<file path="src/rtl/seg7_count_ctrl_if.sv">
// seg7_count_ctrl_if: button/counter/display signal bundle for the seg7 count controller
interface seg7_count_ctrl_if;
  logic        start_stop;
  logic        clear;
  logic [15:0] bcd_in;
  logic        count_en;
  logic        cnt_clr;
  logic [1:0]  state;
  logic [3:0]  an;
  logic [6:0]  seg;
  logic        dp_n;
  modport master (
    output start_stop, clear, bcd_in,
    input  count_en, cnt_clr, state, an, seg, dp_n
  );
  modport slave (
    input  start_stop, clear, bcd_in,
    output count_en, cnt_clr, state, an, seg, dp_n
  );
endinterface

</file>
<file path="src/rtl/seg7_count_ctrl.sv">
// seg7_count_ctrl: run/pause/clear FSM, count prescaler and 4-digit multiplexed 7-segment driver
module seg7_count_ctrl #(
  parameter int TICK_DIV = 10_000_000,
  parameter int SCAN_DIV = 100_000,
  parameter bit SATURATE = 1'b1
) (
  input logic clk,
  input logic rst_n,
  seg7_count_ctrl_if.slave bus
);
  localparam int TW = TICK_DIV > 1 ? $clog2(TICK_DIV) : 1;
  localparam int SW = SCAN_DIV > 1 ? $clog2(SCAN_DIV) : 1;
  localparam logic [TW-1:0] TICK_LAST = TW'(TICK_DIV - 1);
  localparam logic [SW-1:0] SCAN_LAST = SW'(SCAN_DIV - 1);
  typedef enum logic [1:0] {IDLE = 2'b00, RUN = 2'b01, PAUSE = 2'b10, HALT = 2'b11} state_t;
  state_t state_q, state_d;
  logic [TW-1:0] tick_cnt_q, tick_cnt_d;
  logic [SW-1:0] scan_cnt_q, scan_cnt_d;
  logic [1:0] idx_q, idx_d;
  logic count_en_q, count_en_d;
  logic cnt_clr_q, cnt_clr_d;
  logic [3:0] an_q, an_d;
  logic [6:0] seg_q, seg_d;
  logic dp_n_q, dp_n_d;
  logic tick, at_max, scan_wrap, blank;
  logic [3:0] digit;
  logic [6:0] glyph;
  assign tick = (state_q == RUN) && (tick_cnt_q == TICK_LAST);
  assign at_max = bus.bcd_in == 16'h9999;
  assign scan_wrap = scan_cnt_q == SCAN_LAST;
  assign digit = bus.bcd_in[{idx_q, 2'b00} +: 4];
  assign blank = (idx_q != 2'd0) && ((bus.bcd_in >> {idx_q, 2'b00}) == 16'h0);
  // FSM transitions and prescaler; clear overrides everything, including a coincident tick
  always_comb begin
    state_d = state_q;
    tick_cnt_d = tick_cnt_q;
    count_en_d = 1'b0;
    cnt_clr_d = bus.clear;
    if (state_q == RUN) tick_cnt_d = tick ? '0 : tick_cnt_q + TW'(1);
    case (state_q)
      IDLE: if (bus.start_stop) state_d = RUN;
      RUN: begin
        if (tick && SATURATE && at_max) state_d = HALT;
        else begin
          count_en_d = tick;
          if (bus.start_stop) state_d = PAUSE;
        end
      end
      PAUSE: if (bus.start_stop) state_d = RUN;
      default: ;
    endcase
    if (bus.clear) begin
      state_d = IDLE;
      tick_cnt_d = '0;
      count_en_d = 1'b0;
    end
  end
  // BCD digit to active-low {g,f,e,d,c,b,a}; anything above 9 renders as a dash
  always_comb begin
    case (digit)
      4'd0: glyph = 7'b1000000;
      4'd1: glyph = 7'b1111001;
      4'd2: glyph = 7'b0100100;
      4'd3: glyph = 7'b0110000;
      4'd4: glyph = 7'b0011001;
      4'd5: glyph = 7'b0010010;
      4'd6: glyph = 7'b0000010;
      4'd7: glyph = 7'b1111000;
      4'd8: glyph = 7'b0000000;
      4'd9: glyph = 7'b0010000;
      default: glyph = 7'b0111111;
    endcase
  end
  // Free-running digit scanner and the display word for the digit currently selected
  always_comb begin
    scan_cnt_d = scan_wrap ? '0 : scan_cnt_q + SW'(1);
    idx_d = scan_wrap ? idx_q + 2'd1 : idx_q;
    an_d = ~(4'b0001 << idx_q);
    seg_d = blank ? 7'h7F : glyph;
    dp_n_d = !((state_q == HALT) || (state_q == PAUSE && idx_q == 2'd0));
  end
  // State and output registers
  always_ff @(posedge clk or negedge rst_n) begin
    if (!rst_n) begin
      state_q <= IDLE;
      tick_cnt_q <= '0;
      scan_cnt_q <= '0;
      idx_q <= 2'd0;
      count_en_q <= 1'b0;
      cnt_clr_q <= 1'b0;
      an_q <= 4'b1111;
      seg_q <= 7'h7F;
      dp_n_q <= 1'b1;
    end else begin
      state_q <= state_d;
      tick_cnt_q <= tick_cnt_d;
      scan_cnt_q <= scan_cnt_d;
      idx_q <= idx_d;
      count_en_q <= count_en_d;
      cnt_clr_q <= cnt_clr_d;
      an_q <= an_d;
      seg_q <= seg_d;
      dp_n_q <= dp_n_d;
    end
  end
  assign bus.count_en = count_en_q;
  assign bus.cnt_clr = cnt_clr_q;
  assign bus.state = state_q;
  assign bus.an = an_q;
  assign bus.seg = seg_q;
  assign bus.dp_n = dp_n_q;
endmodule

</file>
<file path="src/flat_wrapper.sv">
// flat-port wrapper written by rule: the top's interface ports become plain ports
module seg7_count_ctrl_flat 
#(
  parameter int TICK_DIV = 10_000_000,
  parameter int SCAN_DIV = 100_000,
  parameter bit SATURATE = 1'b1
)
  (clk, rst_n, bus_start_stop, bus_clear, bus_bcd_in, bus_count_en, bus_cnt_clr, bus_state, bus_an, bus_seg, bus_dp_n);
  seg7_count_ctrl_if bus_i ();
  input logic clk;
  input logic rst_n;
  input wire logic [$bits(bus_i.start_stop)-1:0] bus_start_stop;
  input wire logic [$bits(bus_i.clear)-1:0] bus_clear;
  input wire logic [$bits(bus_i.bcd_in)-1:0] bus_bcd_in;
  output wire logic [$bits(bus_i.count_en)-1:0] bus_count_en;
  output wire logic [$bits(bus_i.cnt_clr)-1:0] bus_cnt_clr;
  output wire logic [$bits(bus_i.state)-1:0] bus_state;
  output wire logic [$bits(bus_i.an)-1:0] bus_an;
  output wire logic [$bits(bus_i.seg)-1:0] bus_seg;
  output wire logic [$bits(bus_i.dp_n)-1:0] bus_dp_n;
  assign bus_i.start_stop = bus_start_stop;
  assign bus_i.clear = bus_clear;
  assign bus_i.bcd_in = bus_bcd_in;
  assign bus_count_en = bus_i.count_en;
  assign bus_cnt_clr = bus_i.cnt_clr;
  assign bus_state = bus_i.state;
  assign bus_an = bus_i.an;
  assign bus_seg = bus_i.seg;
  assign bus_dp_n = bus_i.dp_n;
  seg7_count_ctrl #(.TICK_DIV(TICK_DIV), .SCAN_DIV(SCAN_DIV), .SATURATE(SATURATE)) u_core (.clk(clk), .rst_n(rst_n), .bus(bus_i));
endmodule
</file>
<file path="config.mk">
export PLATFORM = asap7
export DESIGN_NAME = seg7_count_ctrl_flat
export DESIGN_NICKNAME = d
export VERILOG_FILES = /design/src/rtl/seg7_count_ctrl_if.sv /design/src/rtl/seg7_count_ctrl.sv /design/src/flat_wrapper.sv
export SDC_FILE = /design/constraint.sdc
export NUM_CORES = 1
export LEC_CHECK = 0
export ABC_CLOCK_PERIOD_IN_PS = 303
export BUFFER_PORTS_ARGS = -buffer_cell BUFx2_ASAP7_75t_R
export CAP_MARGIN = 15
export CORE_MARGIN = 1.5
export CORE_UTILIZATION = 50
export CORNER = TC
export DETAILED_ROUTE_END_ITERATION = 6
export HOLD_SLACK_MARGIN = 5.0
export PLACE_DENSITY = 0.74
export SLEW_MARGIN = 0
export SYNTH_ARGS = -nofsm -noshare
export SYNTH_HDL_FRONTEND = slang
export SYNTH_SLANG_ARGS = --single-unit
</file>
<file path="constraint.sdc">
# times in ps, capacitances in fF
create_clock -name clk -period 303 [get_ports clk]
set_clock_uncertainty 10 [all_clocks]
set_input_delay 30.3 -clock clk [delete_from_list [all_inputs] [get_ports clk]]
set_output_delay 30.3 -clock clk [all_outputs]
set_load 0.5 [all_outputs]
</file>
==> results of run 1 <==
==> layout by cell type, fill, tap and decap left out, drive strengths merged, types with 2 or more instances in the layout <==
cell type   n
INV        45
OA21        4
NOR2       12
AND4        3
AO211       2
DFFASRHQN  59
AOI211      5
OR2        13
OR4        30
OR5         7
OR3        20
OAI21       8
TIEHI      59
NAND2      24
AND2       16
AND3       18
XOR2       11
BUF        91
XNOR2      15
AO21       10
AOI21       2
OA211       6
==> cell type report <==
type | count | area, sq um
Fill cell | 488 | 32.5
Tie cell | 59 | 2.58
Clock inverter | 5 | 0.423
Sequential cell | 59 | 22.4
Multi-Input combinational cell | 211 | 22.6
Timing Repair Buffer | 80 | 6.56
Inverter | 40 | 1.76
Tap cell | 70 | 2.04
Clock buffer | 11 | 1.04
==> final timing paths <==
path | start | end | slack (ps) | depth (start not counted)
max | u_core.tick_cnt_q[2] | u_core.tick_cnt_q[18] | -5 | 5
min reg2reg | u_core.scan_cnt_q[0] | u_core.scan_cnt_q[0] | 58 | 1
min | bus_start_stop | u_core.bus.state[0] | 8 | 4
max in group asynchronous | rst_n | u_core.bus.an[1] | 182 | 5
max reg2reg | u_core.tick_cnt_q[2] | u_core.tick_cnt_q[18] | -5 | 5
min in group asynchronous | rst_n | u_core.tick_cnt_q[11] | 15 | 5
==> worst max-delay path: stages (launching register included) <==
cell and delay [ps]:
DFFASRHQNx1 70, OR4x1 44, OR5x1 66, OR4x1 49, XOR2x2 35, AND2x2 19
==> Yosys cell counts, drive strengths merged <==
library cell	n	share of area, %
OAI21	8	2.0
OR2	13	2.4
INV	40	3.7
NOR2	12	2.2
MAJ	1	0.27
OR5	7	1.7
AND3	18	3.3
OR3	20	3.7
TIEHI	1	0.092
NAND2	24	4.5
AO221	1	0.31
BUF	12	2.0
OR4	30	6.4
AO211	2	0.98
OA21	4	0.85
AND4	3	0.64
DFFASRHQN	59	47
XNOR2	15	5.0
OA222	1	0.37
AOI21	2	0.49
AO32	1	0.24
AND2	16	2.9
AOI211	5	1.8
XOR2	11	3.7
AO21	10	1.8
OA211	6	1.5
OAI22	1	0.31
==> per-layer routing <==
metal,share of wire [%],wire [um],vias to the layer above
M1,-,-,1322
M2,37,312,1878
M3,51,424,180
M4,8.1,68,34
M5,3.7,31,0
M6,0,0,0
M7,0,0,-
==> power by group <==
part	internal (mW)	switching, mW
Clock	0.0622	0.0893
Combinational	0.0193	0.0274
Sequential	0.146	0.00185
==> registers in the layout, summed over array words and instances (netlist names) <==
signal	flops
u_core.tick_cnt_q	24
u_core.scan_cnt_q	17
u_core.bus.seg	7
u_core.bus.an	4
u_core.bus.state	2
u_core.idx_q	2
u_core.bus.cnt_clr	1
u_core.bus.count_en	1
u_core.bus.dp_n	1
==> what timing repair did <==
action                                 in CTS  in global routing
gates resized for setup                     1                  0
hold buffers                                6                  1
endpoints found under the hold margin      62                  6
pin swaps                                   4                 12
setup endpoints to repair                  11                 14
setup buffers                               3                  2
==> cells by family (layout without fill, tap and decap cells) <==
kind of cell               Yosys count  in the layout  share of synthesized area (%)
AOI/OAI and AO/OA                   41             41                           10.6
xor gates and xnor gates            26             26                           8.73
adders and majority gates            1              1                          0.275
buffers and inverters               52            136                           5.71
DFF                                 59             59                           46.8
other                                1             59                         0.0916
and+or+nand+nor                    143            143                           27.7
==> metrics by stage <==
stage / hold WS (ps) / worst slack [ps] / instances / area, sq um / total power, mW
2_1_floorplan: -6.37 / -4.26 / 381 / 50.3 / 0.179
3_3_place_gp: 32.2 / 0.226 / 507 / 57.0 / 0.197
3_5_place_dp: 32.4 / 0.350 / 507 / 57.0 / 0.198
4_1_cts: 6.73 / -3.20 / 532 / 59.2 / 0.348
5_1_grt: 6.93 / -10.8 / 535 / 59.4 / 0.360
6_report: 7.77 / -5.32 / 535 / 59.4 / 0.346
==> impl_metrics.csv, run 1 <==
group,metric,value,unit
floorplanning,initial_core_util,52.0,%
timing,rsz0062_at_grt,"yes",
pwr,powerDensity,5820,mW/mm^2
finish,num-nets-final,480,
timing,setup-tns-final,-7.82,ps
timing,slew_violations,0,
timing,setup_viol,3,
floorplanning,coreArea,91.9,sq um
yosys,synth-seq-cells,59,
global_routing,grt_overflow,0,
floorplanning,io_pins,36,
setup_path,start_kind,"flop",
routing,ant_nets,0,
clocking,htree_num_levels,3,
clocking,cts.clk_slew.worst_paths,32,ps
clocking,tritoncts,"built",
yosys,synth_warnings,1,
setup_path,cp.required,339,ps
global_routing,use_m2,14.3,%
finish,antenna_cells,0,
clocking,numCtsBuffers,9,
yosys,netlist_instances,323,
global_routing,grtUsagem3,12.8,%
setup_path,cp-end-kind,"flop",
clocking,cts_sinks,59,
finish,fin_util,64.7,%
routing,vias,3414,
floorplanning,die_y,12.8,um
timing,worst_pin_slew,139,ps
routing,drt_pass1_iterations,4,
pwr,ir_drop,2.67,mV
setup_path,worstSetupPathType,"reg2reg",
clocking,clockBufferDepth,2,
setup_path,path_max_fanout,7,
finish,drive_gt1_share,35.9,%
global_routing,busiest_layer,"M2",
pwr,power.leakage,46.0,nW
global_routing,grt_pass1_wl,1390,um
run_status,outcome,"complete, but fails checks",
floorplanning,row_count,35,
run,maxCapViolations,0,
yosys,ys_seq_area_share,46.8,%
setup_path,worst_ep_arrival_time,344,ps
routing,vias_per_cell,6.38,
clocking,clkLatencyLatePin,62,ps
global_routing,grt_pass1_vias,3088,
timing,fin_ws,-5.32,ps
timing,relSlewSlack,56.5,%
run_status,failed_checks,"setup timing",
global_routing,m4_usage,1.69,%
timing,finalCritPeriodShare,102,%
timing,period_minus_slack,308,ps
placed_design,dp_hpwl,636,um
placed_design,io_buffers,35,
finish,syn_to_final_growth,24.4,%
routing,drc,0,
clocking,root_buffer,"BUFx2",
routing,drt-total-wl,836,um
worst_hold_path,hold_path.class,"in2reg",
floorplanning,dieArea,163,sq um
placed_design,gp_congestion,0.573,
global_routing,grt_usage,6.35,%
timing,clock.fmax,3.24,GHz
yosys,syn_area,47.8,sq um
timing,hold_viol_final,0,
yosys,yosysUniqueCellTypes,30,
yosys,syn_avg_cell_area,0.148,sq um
routing,drtIter0Drc,100,
routing,wl_per_cell,1.56,um
global_routing,grt_max_degree,60,
floorplanning,die_w,12.8,um
No activity file was read; power rests on OpenSTA's default activity.
==> inputs of run 2 (changes only) <==
--- a/config.mk
+++ b/config.mk
@@ -5,7 +5,7 @@
 export SDC_FILE = /design/constraint.sdc
 export NUM_CORES = 1
 export LEC_CHECK = 0
-export ABC_CLOCK_PERIOD_IN_PS = 303
+export ABC_CLOCK_PERIOD_IN_PS = 360
 export BUFFER_PORTS_ARGS = -buffer_cell BUFx2_ASAP7_75t_R
 export CAP_MARGIN = 15
 export CORE_MARGIN = 1.5
@@ -13,7 +13,7 @@
 export CORNER = TC
 export DETAILED_ROUTE_END_ITERATION = 6
 export HOLD_SLACK_MARGIN = 5.0
-export PLACE_DENSITY = 0.74
+export PLACE_DENSITY = 0.71
 export SLEW_MARGIN = 0
 export SYNTH_ARGS = -nofsm -noshare
 export SYNTH_HDL_FRONTEND = slang
==> constraint.sdc (replaced) <==
# times in ps, capacitances in fF
create_clock -name clk -period 360 [get_ports clk]
set_clock_uncertainty 10 [all_clocks]
set_input_delay 36 -clock clk [delete_from_list [all_inputs] [get_ports clk]]
set_output_delay 36 -clock clk [all_outputs]
set_load 0.5 [all_outputs]
==> impl_metrics.csv, run 2 (synthesized netlist as in run 1, its figures left out) <==
group,metric,value,unit
run_status,outcome,"completed",
global_routing,grt_pass1_vias,3146,
timing,whs,10.1,ps
placed_design,io_buffers,35,
finish,syn_to_final_growth,18.7,%
floorplanning,initial_core_util,52.0,%
setup_path,r2r_slack,13,ps
pwr,p_clk_share,45.2,%
setup_path,cpPeakStageDelay,80,ps
setup_path,worstReg2RegStart,"u_core.tick_cnt_q[0]",
setup_path,worst_ep_arrival_time,383,ps
clocking,cts_sinks,59,
routing,ant_nets,0,
finish,largest_reg_flops,24,
global_routing,grt_max_degree,24,
clocking,clkLatencyLatePin,63,ps
clocking,post-cts-setup-buffers,0,
routing,vias,3297,
timing,relSlewSlack,61.2,%
pwr,p_seq_share,41.8,%
clocking,root_buffer,"BUFx2",
routing,wl_per_cell,1.70,um
pwr,p_comb_share,13.0,%
global_routing,grt_overflow,0,
routing,drc,0,
finish,top_register,"u_core.tick_cnt_q",
routing,drtIter0Drc,77,
timing,rsz0062_at_grt,"no",
timing,worst_pin_slew,124,ps
pwr,power.leakage,39.4,nW
setup_path,reg2reg_depth,6,
setup_path,cp-end-kind,"flop",
timing,period_minus_slack,347,ps
routing,drt_pass1_iterations,3,
routing,vias_per_cell,6.52,
clocking,cts.clk_slew.worst_paths,34,ps
pwr,swShare,34.4,%
routing,wl_m3,439,um
clocking,tritoncts,"built",
pwr,p_switching,102,uW
clocking,clockBufferDepth,2,
finish,final_cell_mix,"DFFASRHQNx1 (59), TIEHIx1 (59), BUFx2 (53)",
setup_path,cp.required,396,ps
floorplanning,row_count,35,
routing,drt-total-wl,858,um
pwr,ir_drop,1.58,mV
floorplanning,io_pins,36,
clocking,htree_num_levels,3,
setup_path,start_kind,"flop",
floorplanning,die_y,12.8,um
worst_hold_path,hold_path.class,"in2async",
routing,drt-m2-wl,324,um
setup_path,worstSetupPathType,"reg2reg",
timing,hold_viol_final,0,
floorplanning,dieArea,163,sq um
pwr,powerDensity,5250,mW/mm^2
timing,clock.fmax,2.88,GHz
timing,finalCritPeriodShare,96.3,%
global_routing,grt_pass1_wl,1430,um
floorplanning,coreArea,91.9,sq um
clocking,numCtsBuffers,9,
setup_path,cp_top_family,"simple AND/OR/NAND/NOR gates",
timing,setup_viol,0,
pwr,intPower,195,uW
setup_path,path_buf_inv,1,
placed_design,dp_hpwl,646,um
global_routing,grt_usage,6.57,%
timing,setup-tns-final,0,ps
finish,num-nets-final,451,
setup_path,path_cells,"OR4x1, OR3x1, OR5x1, OA21x2, AOI211x1, BUFx2",
finish,antenna_cells,0,
finish,fill_cells,503,
timing,slew_violations,0,
floorplanning,die_w,12.8,um
finish,drive_gt1_share,31.4,%
setup_path,slowest_stage,"DFFASRHQNx1",
routing,m4WireLength,68,um
run,maxCapViolations,0,
setup_path,path_max_fanout,7,
placed_design,gp_congestion,0.556,
setup_path,r2r-end,"u_core.bus.state[0]",
-- run 2: changes by cell type in the layout (fill, tap and decap cells not counted), sizes merged --
cell  delta
BUF     -28
INV      -1
-- run 2: layout make-up --
class                           instances  area [sq um]  share of cell area [%]
Tap cell                               70          2.04                    3.60
Sequential cell                        59          22.4                    39.4
Tie cell                               59          2.58                    4.55
Clock inverter                          4         0.379                   0.668
Clock buffer                           12          1.14                    2.01
Inverter                               40          1.75                    3.08
Multi-Input combinational cell        211          22.6                    39.9
Timing Repair Buffer                   51          3.83                    6.76
-- run 2: through the flow --
step / cell area (sq um) / util (%) / worst slack [ps] / power, mW / std cells
6_report: 56.7 / 61.7 / 13.2 / 0.298 / 506
5_1_grt: 56.7 / 61.7 / 2.82 / 0.309 / 506
4_1_cts: 56.7 / 61.7 / 14.4 / 0.299 / 506
3_5_place_dp: 54.6 / 59.5 / 24.6 / 0.166 / 482
3_3_place_gp: 54.6 / 59.5 / 29.3 / 0.165 / 482
2_1_floorplan: 50.3 / - / 46.3 / 0.151 / 381
-- run 2: worst register-to-register path, stage by stage (launching register included) --
cell and delay, ps:
DFFASRHQNx1 80, OR4x1 49, OR3x1 45, OR5x1 77, OA21x2 35, AOI211x1 14
BUFx2 20
-- run 2: power by group through the flow --
stage | registers (mW) | clock network, mW | logic [mW]
final | 0.125 | 0.135 | 0.0386
after CTS | 0.125 | 0.136 | 0.0386
after global routing | 0.125 | 0.143 | 0.0410
after global placement | 0.129 | 0 | 0.0366
after floorplan | 0.129 | 0 | 0.0223
after detailed placement | 0.129 | 0 | 0.0369
-- run 2: timing repair --
item / in CTS / in global routing
hold buffers: 8 / 0
endpoints found under the hold margin: 20 / 0
gates resized for setup: 0 / 0
-- run 2: worst max path at each step --
| stage | start | cells after the start | end |
|---|---|---|---|
| floorplan | u_core.tick_cnt_q[0] | 6 | u_core.bus.state[1] |
| detailed placement | u_core.tick_cnt_q[0] | 5 | u_core.bus.state[1] |
| global placement | u_core.tick_cnt_q[0] | 5 | u_core.bus.state[1] |
| CTS | u_core.tick_cnt_q[0] | 6 | u_core.bus.state[0] |
| global route | u_core.tick_cnt_q[0] | 6 | u_core.bus.state[0] |
| finish | u_core.tick_cnt_q[0] | 6 | u_core.bus.state[0] |
-- run 2: metal layers --
layer | GRT usage [%] | part of all wire (%) | vias to the layer above
M1 | - | - | 1264
M4 | 1.91 | 7.9 | 34
M5 | 1.69 | 2.9 | 0
M3 | 13.9 | 51 | 177
M6 | 0 | 0 | 0
M7 | 0 | 0 | -
M2 | 14.4 | 38 | 1822
==> inputs of run 3 (changes only) <==
--- a/config.mk
+++ b/config.mk
@@ -8,12 +8,14 @@
 export ABC_CLOCK_PERIOD_IN_PS = 360
 export BUFFER_PORTS_ARGS = -buffer_cell BUFx2_ASAP7_75t_R
 export CAP_MARGIN = 15
+export CELL_PAD_IN_SITES_DETAIL_PLACEMENT = 0
+export CELL_PAD_IN_SITES_GLOBAL_PLACEMENT = 1
 export CORE_MARGIN = 1.5
 export CORE_UTILIZATION = 50
 export CORNER = TC
 export DETAILED_ROUTE_END_ITERATION = 6
 export HOLD_SLACK_MARGIN = 5.0
-export PLACE_DENSITY = 0.71
+export PLACE_DENSITY_LB_ADDON = 0.1
 export SLEW_MARGIN = 0
 export SYNTH_ARGS = -nofsm -noshare
 export SYNTH_HDL_FRONTEND = slang
==> impl_metrics.csv, run 3 (synthesized netlist as in run 1, its figures left out) <==
group,metric,value,unit
run_status,outcome,"completed",
setup_path,r2r_slack,21,ps
finish,final_cell_mix,"DFFASRHQNx1 (59), TIEHIx1 (59), BUFx2 (51)",
pwr,p_clk_share,41.7,%
timing,setup_viol,0,
setup_path,worstSetupPathType,"reg2reg",
pwr,powerDensity,4950,mW/mm^2
timing,hold_viol_final,0,
routing,wl_per_cell,1.68,um
finish,syn_to_final_growth,18.0,%
global_routing,grt_pass1_wl,1430,um
floorplanning,row_count,35,
routing,vias_per_cell,6.47,
floorplanning,initial_core_util,52.0,%
clocking,clockBufferDepth,2,
setup_path,cp.required,398,ps
finish,num-nets-final,450,
routing,ant_nets,0,
setup_path,slowest_stage,"DFFASRHQNx1",
setup_path,worstReg2RegStart,"u_core.tick_cnt_q[0]",
clocking,cts_sinks,59,
finish,fin_area,56.4,sq um
timing,slew_violations,0,
pwr,ir_drop,1.50,mV
clocking,root_buffer,"BUFx2",
worst_hold_path,hp-start,"bus_start_stop",
timing,fin_ws,20.6,ps
timing,whs,11.8,ps
global_routing,grt_max_degree,45,
clocking,cts_resized,0,
global_routing,grt_pass1_vias,3071,
worst_hold_path,whs_path_depth,5,
timing,finalCritPeriodShare,94.3,%
floorplanning,die_y,12.8,um
setup_path,cp_top_family,"simple AND/OR/NAND/NOR gates",
clocking,cts.clk_slew.worst_paths,31,ps
routing,drc,0,
finish,top_register,"u_core.tick_cnt_q",
placed_design,place_area,54.7,sq um
placed_design,dp_slack,28.1,ps
setup_path,cpPeakStageDelay,79,ps
setup_path,path_cells,"OR4x1, OR3x1, OR5x1, OA21x2, AOI211x1, BUFx2",
pwr,p_comb_share,13.6,%
floorplanning,dieArea,163,sq um
placed_design,dp_cells,483,
pwr,intPower,180,uW
worst_hold_path,min_delay_worst_endpoint,"u_core.bus.state[1]",
setup_path,cp-end-kind,"flop",
timing,relSlewSlack,29.7,%
timing,period_minus_slack,339,ps
finish,drive_gt1_share,31.1,%
clocking,numCtsBuffers,9,
pwr,power.leakage,39.0,nW
setup_path,path_max_fanout,7,
placed_design,dp_hpwl,645,um
finish,largest_reg_flops,24,
clocking,hold_buffers,6,
clocking,htree_num_levels,3,
clocking,clkLatencyLatePin,64,ps
clocking,tritoncts,"built",
timing,clock.fmax,2.95,GHz
floorplanning,coreArea,91.9,sq um
placed_design,gp_congestion,0.541,
routing,drt_pass1_iterations,4,
routing,drtIter0Drc,61,
run,maxCapViolations,0,
worst_hold_path,hold_path.class,"in2reg",
finish,final_cells,504,
routing,vias,3262,
routing,drt-total-wl,847,um
clocking,post-cts-setup-buffers,0,
pwr,p_switching,98.7,uW
setup_path,r2r-end,"u_core.bus.state[0]",
setup_path,start_kind,"flop",
global_routing,grt_usage,6.63,%
placed_design,io_buffers,35,
timing,rsz0062_at_grt,"no",
finish,antenna_cells,0,
setup_path,reg2reg_depth,6,
floorplanning,io_pins,36,
pwr,swShare,35.4,%
timing,worst_pin_slew,225,ps
floorplanning,die_w,12.8,um
timing,setup-tns-final,0,ps
setup_path,path_buf_inv,1,
setup_path,worst_ep_arrival_time,377,ps
pwr,p_seq_share,44.7,%
global_routing,grt_overflow,0,
[run 3: changes by cell type in the layout (fill, tap and decap cells not counted)]
cell,before,now
INVx3,1,3
BUFx3,8,9
BUFx10,2,0
BUFx8,0,1
INVx6,1,0
INVx4,1,0
BUFx2,53,51
[run 3: per-layer routing]
metal	vias to the layer above	track usage [%]	wire length [um]
M5	0	3.16	40
M3	162	13.5	426
M7	-	0	0
M2	1796	14.3	330
M1	1261	-	-
M6	0	0	0
M4	43	1.45	49
[run 3: worst register-to-register path: cells and delay by family (launching register included)]
kind	cells	stage delay, ps
simple gates	3	168
flops	1	79
compound gates	2	48
buf+inv	1	20
[run 3: area by class of cell]
class	instances	area, sq um
clock buffer	11	0.904
inverter	40	1.75
multi-input combinational	211	22.6
fill	483	35.5
sequential	59	22.4
clock inverter	4	0.321
tie	59	2.58
tap	70	2.04
timing repair buffer	50	3.78
[run 3: metrics by stage]
stage	util, %	power [mW]
after global routing	61.4	0.290
after CTS	61.4	0.280
final	61.4	0.279
after floorplan	-	0.151
after detailed placement	59.6	0.166
after global placement	59.6	0.166
[run 3: power groups by stage]
stage	Clock (mW)	Combinational, mW	Sequential [mW]
CTS	0.117	0.0382	0.125
global route	0.125	0.0407	0.125
finish	0.116	0.0380	0.125
global placement	0	0.0367	0.129
floorplan	0	0.0223	0.129
detailed placement	0	0.0370	0.129
[run 3: worst max path at each step]
stage | start | end | slack, ps | cells after the start
after floorplan | u_core.tick_cnt_q[0] | u_core.bus.state[1] | 46 | 6
after global placement | u_core.tick_cnt_q[0] | u_core.bus.state[1] | 32 | 5
after detailed placement | u_core.tick_cnt_q[0] | u_core.bus.state[1] | 28 | 5
after CTS | u_core.tick_cnt_q[0] | u_core.bus.state[0] | 21 | 6
after global routing | u_core.tick_cnt_q[0] | u_core.bus.state[0] | 11 | 6
final | u_core.tick_cnt_q[0] | u_core.bus.state[0] | 21 | 6
